<file path="config.mk">
export PLATFORM = asap7
export DESIGN_NAME = pal_cfg_loader
export DESIGN_NICKNAME = d
export VERILOG_FILES = /design/src/rtl/pal_cfg_loader.sv
export SDC_FILE = /design/constraint.sdc
export NUM_CORES = 1
export LEC_CHECK = 0
export BUFFER_PORTS_ARGS = -buffer_cell BUFx2_ASAP7_75t_R
export CORE_UTILIZATION = 43
export CORNER = TC
export CTS_CLUSTER_SIZE = 28
export DETAILED_ROUTE_END_ITERATION = 8
export SETUP_SLACK_MARGIN = 10.0
export SLEW_MARGIN = 20
export SYNTH_ARGS = -nofsm -noshare
export SYNTH_HDL_FRONTEND = slang
export SYNTH_SLANG_ARGS = --single-unit
</file>
<file path="constraint.sdc">
# times in ps, capacitances in fF
create_clock -name clk -period 336 [get_ports clk]
set_clock_uncertainty 5 [all_clocks]
set_input_delay 16.8 -clock clk [delete_from_list [all_inputs] [get_ports clk]]
set_output_delay 16.8 -clock clk [all_outputs]
set_load 5 [all_outputs]
</file>
<file path="src/rtl/pal_cfg_loader.sv">
// Byte-to-serial configuration loader for the PAL array: takes SR_LEN bits as bytes from
// the host and clocks them, LSB first, into the PAL configuration chain via en/cfg.
module pal_cfg_loader #(
    parameter int N = 8,
    parameter int P = 8,
    parameter int M = 8
) (
    input  logic       clk,
    input  logic       res_n,
    input  logic       start,
    input  logic       abort,
    input  logic [7:0] byte_in,
    input  logic       byte_valid,
    output logic       byte_ready,
    output logic       sr_en,
    output logic       sr_cfg,
    output logic       busy,
    output logic       done,
    output logic       cfg_valid,
    output logic [1:0] dbg_state
);

    localparam int SR_LEN = 2*N*P + P*M;
    localparam int NBYTES = (SR_LEN + 7) / 8;
    localparam int CW     = $clog2(SR_LEN + 1);
    localparam int BW     = $clog2(NBYTES + 1);
    localparam logic [3:0] LAST_CNT = ((SR_LEN % 8) == 0) ? 4'd8 : 4'(SR_LEN % 8);

    typedef enum logic [1:0] {
        IDLE = 2'd0,
        LOAD = 2'd1,
        DONE = 2'd2
    } state_t;

    state_t        state_q, state_d;
    logic [CW-1:0] bits_left_q, bits_left_d;
    logic [BW-1:0] bytes_left_q, bytes_left_d;
    logic [7:0]    sh_q, sh_d;
    logic [3:0]    sh_cnt_q, sh_cnt_d;
    logic [7:0]    buf_q, buf_d;
    logic [3:0]    buf_cnt_q, buf_cnt_d;
    logic          cfg_valid_q, cfg_valid_d;

    logic          shifting;
    logic          accept;
    logic          sh_free;
    logic [3:0]    in_cnt;

    // Handshake: a byte transfers on a rising edge where byte_valid && byte_ready; byte_ready
    // depends only on registered state, and byte_in must be held while byte_valid waits.
    always_comb begin
        shifting   = (state_q == LOAD) && (sh_cnt_q != 4'd0);
        byte_ready = (state_q == LOAD) && (buf_cnt_q == 4'd0) && (bytes_left_q != '0);
        accept     = byte_valid && byte_ready;
        sh_free    = (sh_cnt_q <= 4'd1);
        // Only the final byte can be short when the chain is not a whole number of bytes.
        in_cnt     = (bytes_left_q == BW'(1)) ? LAST_CNT : 4'd8;

        sr_en      = shifting;
        sr_cfg     = shifting & sh_q[0];
        busy       = (state_q != IDLE);
        done       = (state_q == DONE);
        cfg_valid  = cfg_valid_q;
        dbg_state  = state_q;
    end

    always_comb begin
        state_d      = state_q;
        bits_left_d  = bits_left_q;
        bytes_left_d = bytes_left_q;
        sh_d         = sh_q;
        sh_cnt_d     = sh_cnt_q;
        buf_d        = buf_q;
        buf_cnt_d    = buf_cnt_q;
        cfg_valid_d  = cfg_valid_q;

        case (state_q)
            IDLE: begin
                if (start) begin
                    state_d      = LOAD;
                    cfg_valid_d  = 1'b0;
                    bits_left_d  = CW'(SR_LEN);
                    bytes_left_d = BW'(NBYTES);
                    sh_d         = '0;
                    sh_cnt_d     = '0;
                    buf_d        = '0;
                    buf_cnt_d    = '0;
                end
            end
            LOAD: begin
                if (abort) begin
                    state_d      = IDLE;
                    bits_left_d  = '0;
                    bytes_left_d = '0;
                    sh_d         = '0;
                    sh_cnt_d     = '0;
                    buf_d        = '0;
                    buf_cnt_d    = '0;
                end else begin
                    if (shifting) begin
                        sh_d        = {1'b0, sh_q[7:1]};
                        sh_cnt_d    = sh_cnt_q - 4'd1;
                        bits_left_d = bits_left_q - CW'(1);
                    end
                    // Refill SH in the cycle it empties so consecutive bytes shift with no gap.
                    if (sh_free) begin
                        if (buf_cnt_q != 4'd0) begin
                            sh_d      = buf_q;
                            sh_cnt_d  = buf_cnt_q;
                            buf_d     = '0;
                            buf_cnt_d = '0;
                        end else if (accept) begin
                            sh_d     = byte_in;
                            sh_cnt_d = in_cnt;
                        end
                    end else if (accept) begin
                        buf_d     = byte_in;
                        buf_cnt_d = in_cnt;
                    end
                    if (accept) begin
                        bytes_left_d = bytes_left_q - BW'(1);
                    end
                    if (shifting && (bits_left_q == CW'(1))) begin
                        state_d     = DONE;
                        cfg_valid_d = 1'b1;
                    end
                end
            end
            DONE: begin
                state_d = IDLE;
            end
            default: begin
                state_d = IDLE;
            end
        endcase
    end

    always_ff @(posedge clk or negedge res_n) begin
        if (!res_n) begin
            state_q      <= IDLE;
            bits_left_q  <= '0;
            bytes_left_q <= '0;
            sh_q         <= '0;
            sh_cnt_q     <= '0;
            buf_q        <= '0;
            buf_cnt_q    <= '0;
            cfg_valid_q  <= 1'b0;
        end else begin
            state_q      <= state_d;
            bits_left_q  <= bits_left_d;
            bytes_left_q <= bytes_left_d;
            sh_q         <= sh_d;
            sh_cnt_q     <= sh_cnt_d;
            buf_q        <= buf_d;
            buf_cnt_q    <= buf_cnt_d;
            cfg_valid_q  <= cfg_valid_d;
        end
    end

endmodule

</file>
### After elaboration in Yosys (flattened, before gate mapping)

Cells that the tools add are included.

* output and inout bits: 8
* register bits after elaboration: 40
* word-level logic and storage cells: 82
* input bits: 13

* muxes and demuxes: 40
* eq/ne operators: 11
* magnitude comparators: 1
* bitwise operators: 1
* reduce and logical (&&, ||, !) cells: 18
* $add $sub $neg: 3

Operators by type and width (count)
* 2-to-1 mux 8 bit: 13
* case mux 8 bit (2 select lines): 3
* 2-to-1 mux 4 bit: 10
* case mux 4 bit (2 select lines): 2
* 2-to-1 mux 5 bit: 3
* case mux 5 bit (2 select lines): 1
* equality test 8 x 1 -> 1 bit (second input constant): 1
* AND reduction 4 bit: 2
* nonzero test 4 bit: 2
* subtractor 8 x 1 -> 8 bit (second input constant): 1
* 2-to-1 mux 2 bit: 3
* inequality test 3 bit (second input constant): 2
* AND reduction 3 bit: 2
* logical AND 1 bit: 5
* nonzero test 5 bit: 1
* subtractor 5 x 1 -> 5 bit (second input constant): 1
* <= comparator 4 x 1 -> 1 bit (second input constant): 1
* logical NOT 4 bit: 1
* inequality test 2 bit (second input constant): 2
* inequality test 4 x 3 -> 1 bit (second input constant): 1
* inequality test 4 bit (second input constant): 1
* case mux 2 bit (2 select lines): 1
* AND reduction 2 bit: 2
* nonzero test 2 bit: 2
* other kinds (9): 11

### Logic depth before layout (Yosys ltp)

Gate-level depths: netlist (run 1).

* depth after elaboration: 9
* depth in mapped cells: 8
* depth with buffers taken out: 6

### Worst setup path after synthesis (run 1)

Ideal clock, no wire load.

* kind: register -> register
* start point: register buf_cnt_q[3]
* end point: register buf_cnt_q[3]
* period minus slack after synthesis: 283.7 ps
* data arrival time: 259.9 ps
* library setup time: 18.8 ps
* path buffers: 1
* slack: 52.3 ps
* cell stages (with the launch flop): 7
* required time: 312.2 ps
* cells stage by stage: DFFASRHQNx1 INVx1 OR5x1 AO221x1 BUFx3 NAND2x1 OA21x2

* cells in the longest elaborated chain, start to end: 6
* elaborated cells between the ends (all ways): 8
* classes of those cells: eq/ne: 2; reduce/logical: 6

Ends and longest elaborated chain
* start, declared: RTL line 41 `logic [3:0] buf_cnt_q, buf_cnt_d;`
* start signal, assigned: RTL line 155 `buf_cnt_q <= buf_cnt_d;`
* logical NOT 4 bit: RTL line 53 `byte_ready = (state_q == LOAD) && (buf_cnt_q == 4'd0) && (bytes_left_q != '0);`
* logical AND 1 bit (2 in series): RTL line 53
* logical AND 1 bit: RTL line 54 `accept = byte_valid && byte_ready;`
* inequality test 4 bit (no line)
* AND reduction 4 bit (no line) *

Every way passes the cells marked *; elsewhere a longest branch is shown, timed or not.
A chain may end at the register's enable or synchronous reset.

### Worst setup path in the final report (run 1)

* start point: register sh_cnt_q[1]
* end point: output port sr_cfg

* cells in the longest elaborated chain, start to end: 3

Ends and longest elaborated chain
* start, declared: RTL line 39 `logic [3:0] sh_cnt_q, sh_cnt_d;`
* start signal, assigned: RTL line 153 `sh_cnt_q <= sh_cnt_d;`
* nonzero test 4 bit: RTL line 52 `shifting = (state_q == LOAD) && (sh_cnt_q != 4'd0);`
* logical AND 1 bit: RTL line 52
* bitwise AND 1 bit: RTL line 60 `sr_cfg = shifting & sh_q[0];`
* end, declared: RTL line 16 `output logic sr_cfg,`

No other way between the ends.

==> impl_metrics.tcl, run 1 <==
set metrics [dict create \
    rr_startpoint "bytes_left_q[4]" \
    start_kind "register" \
    fin_setup_tns_ps 0 \
    m3_usage 0.143 \
    grt_pass1_wl_mm 1.05 \
    synth-seq-area-share 0.435 \
    htree_levels 2 \
    path_clk_slew_ps 33 \
    wirelength_microns 641 \
    nFillCells 407 \
    r2r_slack_ps 34 \
    fmax_ghz 3.26 \
    drive_gt1_frac 0.306 \
    required_ps 314 \
    dieArea_sq_um 114 \
    place_congestion 0.523 \
    cts_buffer_depth 2 \
    critical_path_class "reg -> out" \
    top_usage_layer "M2" \
    synth_cell_types 35 \
    multi_input_area_sq_um 15.4 \
    first_iter_violations 61 \
    hp-class "in -> async" \
    cts-resized-gates 0 \
    vias 2434 \
    finalHoldViolations 0 \
    ys_ff_latch 37 \
    portBuffers 20 \
    ir_worst_vdd_uv 3120 \
    use_m2 0.173 \
    fin_util 0.536 \
    track_usage 0.0722 \
    post_drt_wl_per_cell_microns 1.74 \
    fp.dieW_microns 10.7 \
    relSlewSlack 0.487 \
    cp-end-kind "output pin" \
    drcViolationCount 0 \
    die_h_microns 10.7 \
    ys_warn_count 1 \
    postSynthCellCount 229 \
    setup_violations 0 \
    avgSynthCellArea_sq_um 0.141 \
    post-route-period-util 0.913 \
    dpl.hpwl_microns 445 \
    drv_cap 0 \
    gr-total-overflow 0 \
    seq_area_sq_um 14.0 \
    initial_utilization 0.449 \
    worstSetupStartpoint "sh_cnt_q[1]" \
    grt_pass1_vias 2201 \
    root_buffer "BUFx2" \
    tightest_slew_ps 164 \
    post-route-min-period_ps 307 \
    ant_nets 0 \
    cts_buffers 5 \
    arrival_ps 285 \
    cts_sinks 37 \
    syn2layout_area_growth_pct 19.3 \
    finalMaxSlewViolations 0 \
    row_count 31 \
    num-nets-final 320 \
    rsz0062_at_grt "false" \
    worstPathMaxFanout 11 \
    core_area_sq_um 71.9 \
    top_level_ports 21 \
    status "finished clean" \
    viasPerCell 6.60 \
    clk_latency_ps 52 \
    grt_max_degree 38 \
    antennaDiodeCount 0 \
    leakagePower_nw 25.7 \
    syn_area_sq_um 32.3 \
    cts_tree "built" \
    p_per_area_mw_per_mm2 12000 \
    first_pass_iters 4 \
    m4_usage 0.0184 \
]
[final cells by class]
type / count / share of cell area
tie: 37 / 0.0420
tap: 62 / 0.0470
inverter: 35 / 0.0417
sequential: 37 / 0.364
clock buffer: 7 / 0.0159
multi-input combinational: 145 / 0.399
timing repair buffer: 46 / 0.0898
[layer usage]
metal	vias to the layer above	routed length, microns
M1	932	-
M2	1351	264
M3	130	310
M4	21	49
M5	0	17
M6	0	0
M7	-	0
[path summary, 6_finish.rpt]
check / endpoint / cells past startpoint
worst max-delay path: sr_cfg / 5
worst min-delay path: bytes_left_q[2] / 2
worst max register to register: buf_cnt_q[3] / 5
worst min register to register: bytes_left_q[4] / 1
max in group asynchronous: sh_cnt_q[2] / 2
min in group clk: dbg_state[0] / 3
[through the flow]
stage               hold slack, ps  instance area, sq um  cells  setup slack (ps)  power, mW
floorplan                    -9.36                  33.8    265              52.3      0.367
global placement              38.0                  36.5    343              40.4      0.394
detailed placement            38.7                  36.5    343              37.0      0.394
CTS                          0.820                  38.5    369              28.4      0.466
global route                0.0152                  38.5    369              18.4      0.484
finish                       0.319                  38.5    369              29.1      0.463
[cell usage after synthesis]
cell type	number	area [sq um]
OAI21x1	8	0.933
TIEHIx1	1	0.0437
AOI221x1	1	0.204
AO221x1	7	1.02
AO32x1	7	0.816
NAND3x1	2	0.321
BUFx2	5	0.365
AOI22x1	1	0.146
NAND2x1	15	1.31
OA21x2	8	0.816
AO21x1	23	2.01
OR3x2	1	0.102
AND4x1	7	0.714
XNOR2x2	3	0.481
AND3x1	8	0.700
OR3x1	5	0.437
BUFx3	2	0.175
AND2x2	17	1.49
DFFASRHQNx1	37	14.0
INVx2	2	0.117
BUFx6f	2	0.292
OR4x1	3	0.306
AO22x1	9	1.18
AOI21x1	4	0.467
OR5x1	1	0.117
OA211x2	7	0.816
AND5x1	3	0.350
AOI211x1	2	0.350
BUFx12f	1	0.262
INVx4	1	0.0875
NOR2x1	1	0.0875
OR2x2	1	0.0875
INVx1	32	1.40
AO21x2	1	0.102
BUFx4f	1	0.117
[cell usage in the layout (no fill, tap or decap), types with 4 or more instances in the layout]
master       synthesis  layout
TIEHIx1              1      37
AO21x1              23      23
NAND2x1             15      15
AO22x1               9       9
OA21x2               8       8
AOI21x1              4       4
BUFx2                5      45
OA211x2              7       7
DFFASRHQNx1         37      37
AO32x1               7       7
INVx1               32      32
AND4x1               7       7
OAI21x1              8       8
OR3x1                5       5
AND3x1               8       8
AO221x1              7       7
BUFx3                2       7
AND2x2              17      17
[cell families after synthesis]
group,count (synthesis),synth area share
compound gates,78,0.275
xor+xnor,3,0.0149
buf+inv,46,0.0873
flops,37,0.435
other cells,1,0.00136
simple gates,64,0.187
[critical path: stages, from the launching register on]
cell and delay, ps:
DFFASRHQNx1 88, AND4x1 33, OR3x2 42, INVx4 18, AND2x2 23, BUFx2 26
[where the power goes]
part | total [mW] | internal (mW) | switching, mW
Sequential | 0.154 | 0.128 | 0.0266
Combinational | 0.241 | 0.115 | 0.126
Clock | 0.0687 | 0.0281 | 0.0407
Total | 0.463 | 0.270 | 0.193
[sequential cells by signal, summed over array words and instances (netlist names)]
signal,flops
cfg_valid,1
bytes_left_q,5
bits_left_q,8
buf_cnt_q,1
sh_q,8
buf_q,8
dbg_state,2
sh_cnt_q,4
[repair_timing]
| item | 4_1_cts | 5_1_grt |
|---|---|---|
| endpoints found under the hold margin | 48 | 0 |
| hold buffers | 19 | 0 |
| setup buffers | 0 | 0 |
Note: power is estimated with default switching activity, not from simulation.
==> run 2: changes to the inputs <==
--- a/config.mk
+++ b/config.mk
@@ -5,11 +5,14 @@
 export SDC_FILE = /design/constraint.sdc
 export NUM_CORES = 1
 export LEC_CHECK = 0
-export BUFFER_PORTS_ARGS = -buffer_cell BUFx2_ASAP7_75t_R
+export CELL_PAD_IN_SITES_DETAIL_PLACEMENT = 0
+export CELL_PAD_IN_SITES_GLOBAL_PLACEMENT = 1
 export CORE_UTILIZATION = 43
 export CORNER = TC
 export CTS_CLUSTER_SIZE = 28
 export DETAILED_ROUTE_END_ITERATION = 8
+export DONT_BUFFER_PORTS = 1
+export PLACE_DENSITY_LB_ADDON = 0.1
 export SETUP_SLACK_MARGIN = 10.0
 export SLEW_MARGIN = 20
 export SYNTH_ARGS = -nofsm -noshare
==> impl_metrics.tcl, run 2 (same netlist as run 1, synthesis figures left out) <==
set metrics [dict create \
    postCtsHoldBufs 34 \
    status "finished with violations" \
    layout_common_cells "39 x BUFx2, 37 x DFFASRHQNx1, 37 x TIEHIx1" \
    gr-total-overflow 0 \
    dieArea_sq_um 114 \
    leakagePower_nw 25.6 \
    setup_violations 0 \
    antennaDiodeCount 0 \
    viasPerCell 6.62 \
    crit_path_cell_trace "AND5x1 -> OR4x1 -> NOR2x1 -> AND4x1 -> AO22x1 -> BUFx2" \
    top_level_ports 21 \
    initial_utilization 0.449 \
    row_count 31 \
    fmax_ghz 3.16 \
    critical_path_class "reg -> reg" \
    wirelength_microns 670 \
    first_iter_violations 67 \
    finalHoldViolations 2 \
    htree_levels 2 \
    seq_area_sq_um 14.0 \
    ant_nets 0 \
    hp-class "in -> async" \
    die_h_microns 10.7 \
    crit_family "simple AND/OR/NAND/NOR gates" \
    relSlewSlack 0.489 \
    post-route-min-period_ps 316 \
    fin_setup_tns_ps 0 \
    cts_buffer_depth 2 \
    crit_slowest_cell "DFFASRHQNx1" \
    ir_worst_vdd_uv 2820 \
    grt_max_degree 38 \
    core_area_sq_um 71.9 \
    max_stage_delay_ps 79 \
    cts_sinks 37 \
    root_buffer "BUFx2" \
    grt_pass1_vias 2139 \
    num-nets-final 314 \
    p_per_area_mw_per_mm2 12300 \
    top_regs "bits_left_q (8), buf_q (8), sh_q (8)" \
    drive_gt1_frac 0.295 \
    violations "negative hold slack" \
    syn2layout_area_growth_pct 18.3 \
    required_ps 369 \
    post_drt_wl_per_cell_microns 1.84 \
    cts_tree "built" \
    tightest_slew_ps 163 \
    multi_input_area_sq_um 15.4 \
    fp.dieW_microns 10.7 \
    design_area_sq_um 38.1 \
    cts-resized-gates 0 \
    grt_pass1_wl_mm 1.07 \
    drcViolationCount 0 \
    crit_buf_inv 1 \
    dpl.hpwl_microns 442 \
    portBuffers 0 \
    post_cts.repair.setup_buffers 0 \
    start_kind "register" \
    dpl-instance-area_sq_um 34.9 \
    cp-end-kind "register" \
    drv_cap 0 \
    hold_slack_ps -0.907 \
    clk_latency_ps 54 \
    vias 2410 \
    cts_buffers 5 \
    arrival_ps 350 \
    first_pass_iters 3 \
    track_usage 0.0758 \
    finalMaxSlewViolations 0 \
    place_congestion 0.528 \
    final_common_cell "BUFx2" \
    path_clk_slew_ps 37 \
    rsz0062_at_grt "false" \
    worstPathMaxFanout 8 \
    post-route-period-util 0.942 \
    nFillCells 379 \
]
-- run 2: cell types whose count changed in the layout (fill, tap and decap cells not counted) --
cell / before / now
BUFx2: 45 / 39
INVx3: 0 / 2
BUFx10: 0 / 1
BUFx3: 7 / 6
BUFx8: 1 / 0
-- run 2: power by group --
part           internal, mW  switching [mW]  leakage, nW
logic                 0.112           0.127         19.3
registers             0.127          0.0269         5.55
clock network        0.0301          0.0458        0.801
-- run 2: area by class of cell --
class                   instances  share of cell area
well taps                      62              0.0474
clock buffers                   6              0.0149
repair buffers                 40              0.0787
inverters                      35              0.0420
multi-input cells             145               0.403
flip-flops and latches         37               0.368
tie cells                      37              0.0424
clock inverters                 2             0.00382
-- run 2: final timing paths --
kind,startpoint,endpoint,slack [ps],depth (start not counted)
setup reg to reg,bytes_left_q[4],buf_q[6],20,6
setup / recovery,bytes_left_q[4],buf_q[6],20,6
min in group clk,abort,bits_left_q[7],4,4
hold reg to reg,bytes_left_q[0],bytes_left_q[0],61,1
hold / removal,res_n,bits_left_q[6],-0.9,2
max in group asynchronous,res_n,sh_cnt_q[1],291,2
-- run 2: metrics by stage --
step                      std cells  worst slack, ps   util  power, mW
after floorplan                 265             52.3      -      0.367
after global placement          322             40.0  0.486      0.385
after detailed placement        322             38.3  0.486      0.384
after CTS                       364             21.3  0.531      0.469
after global routing            364             10.2  0.531      0.488
final                           364             19.5  0.531      0.469
-- run 2: per-layer routing --
layer  share of wire  vias to the layer above  wire, microns  track usage
M1                 -                      921              -            -
M2              0.41                     1352            275        0.186
M3              0.49                      120            327        0.147
M4             0.076                       17             51       0.0216
M5             0.022                        0             15       0.0165
M6                 0                        0              0            0
M7                 0                        -              0            0
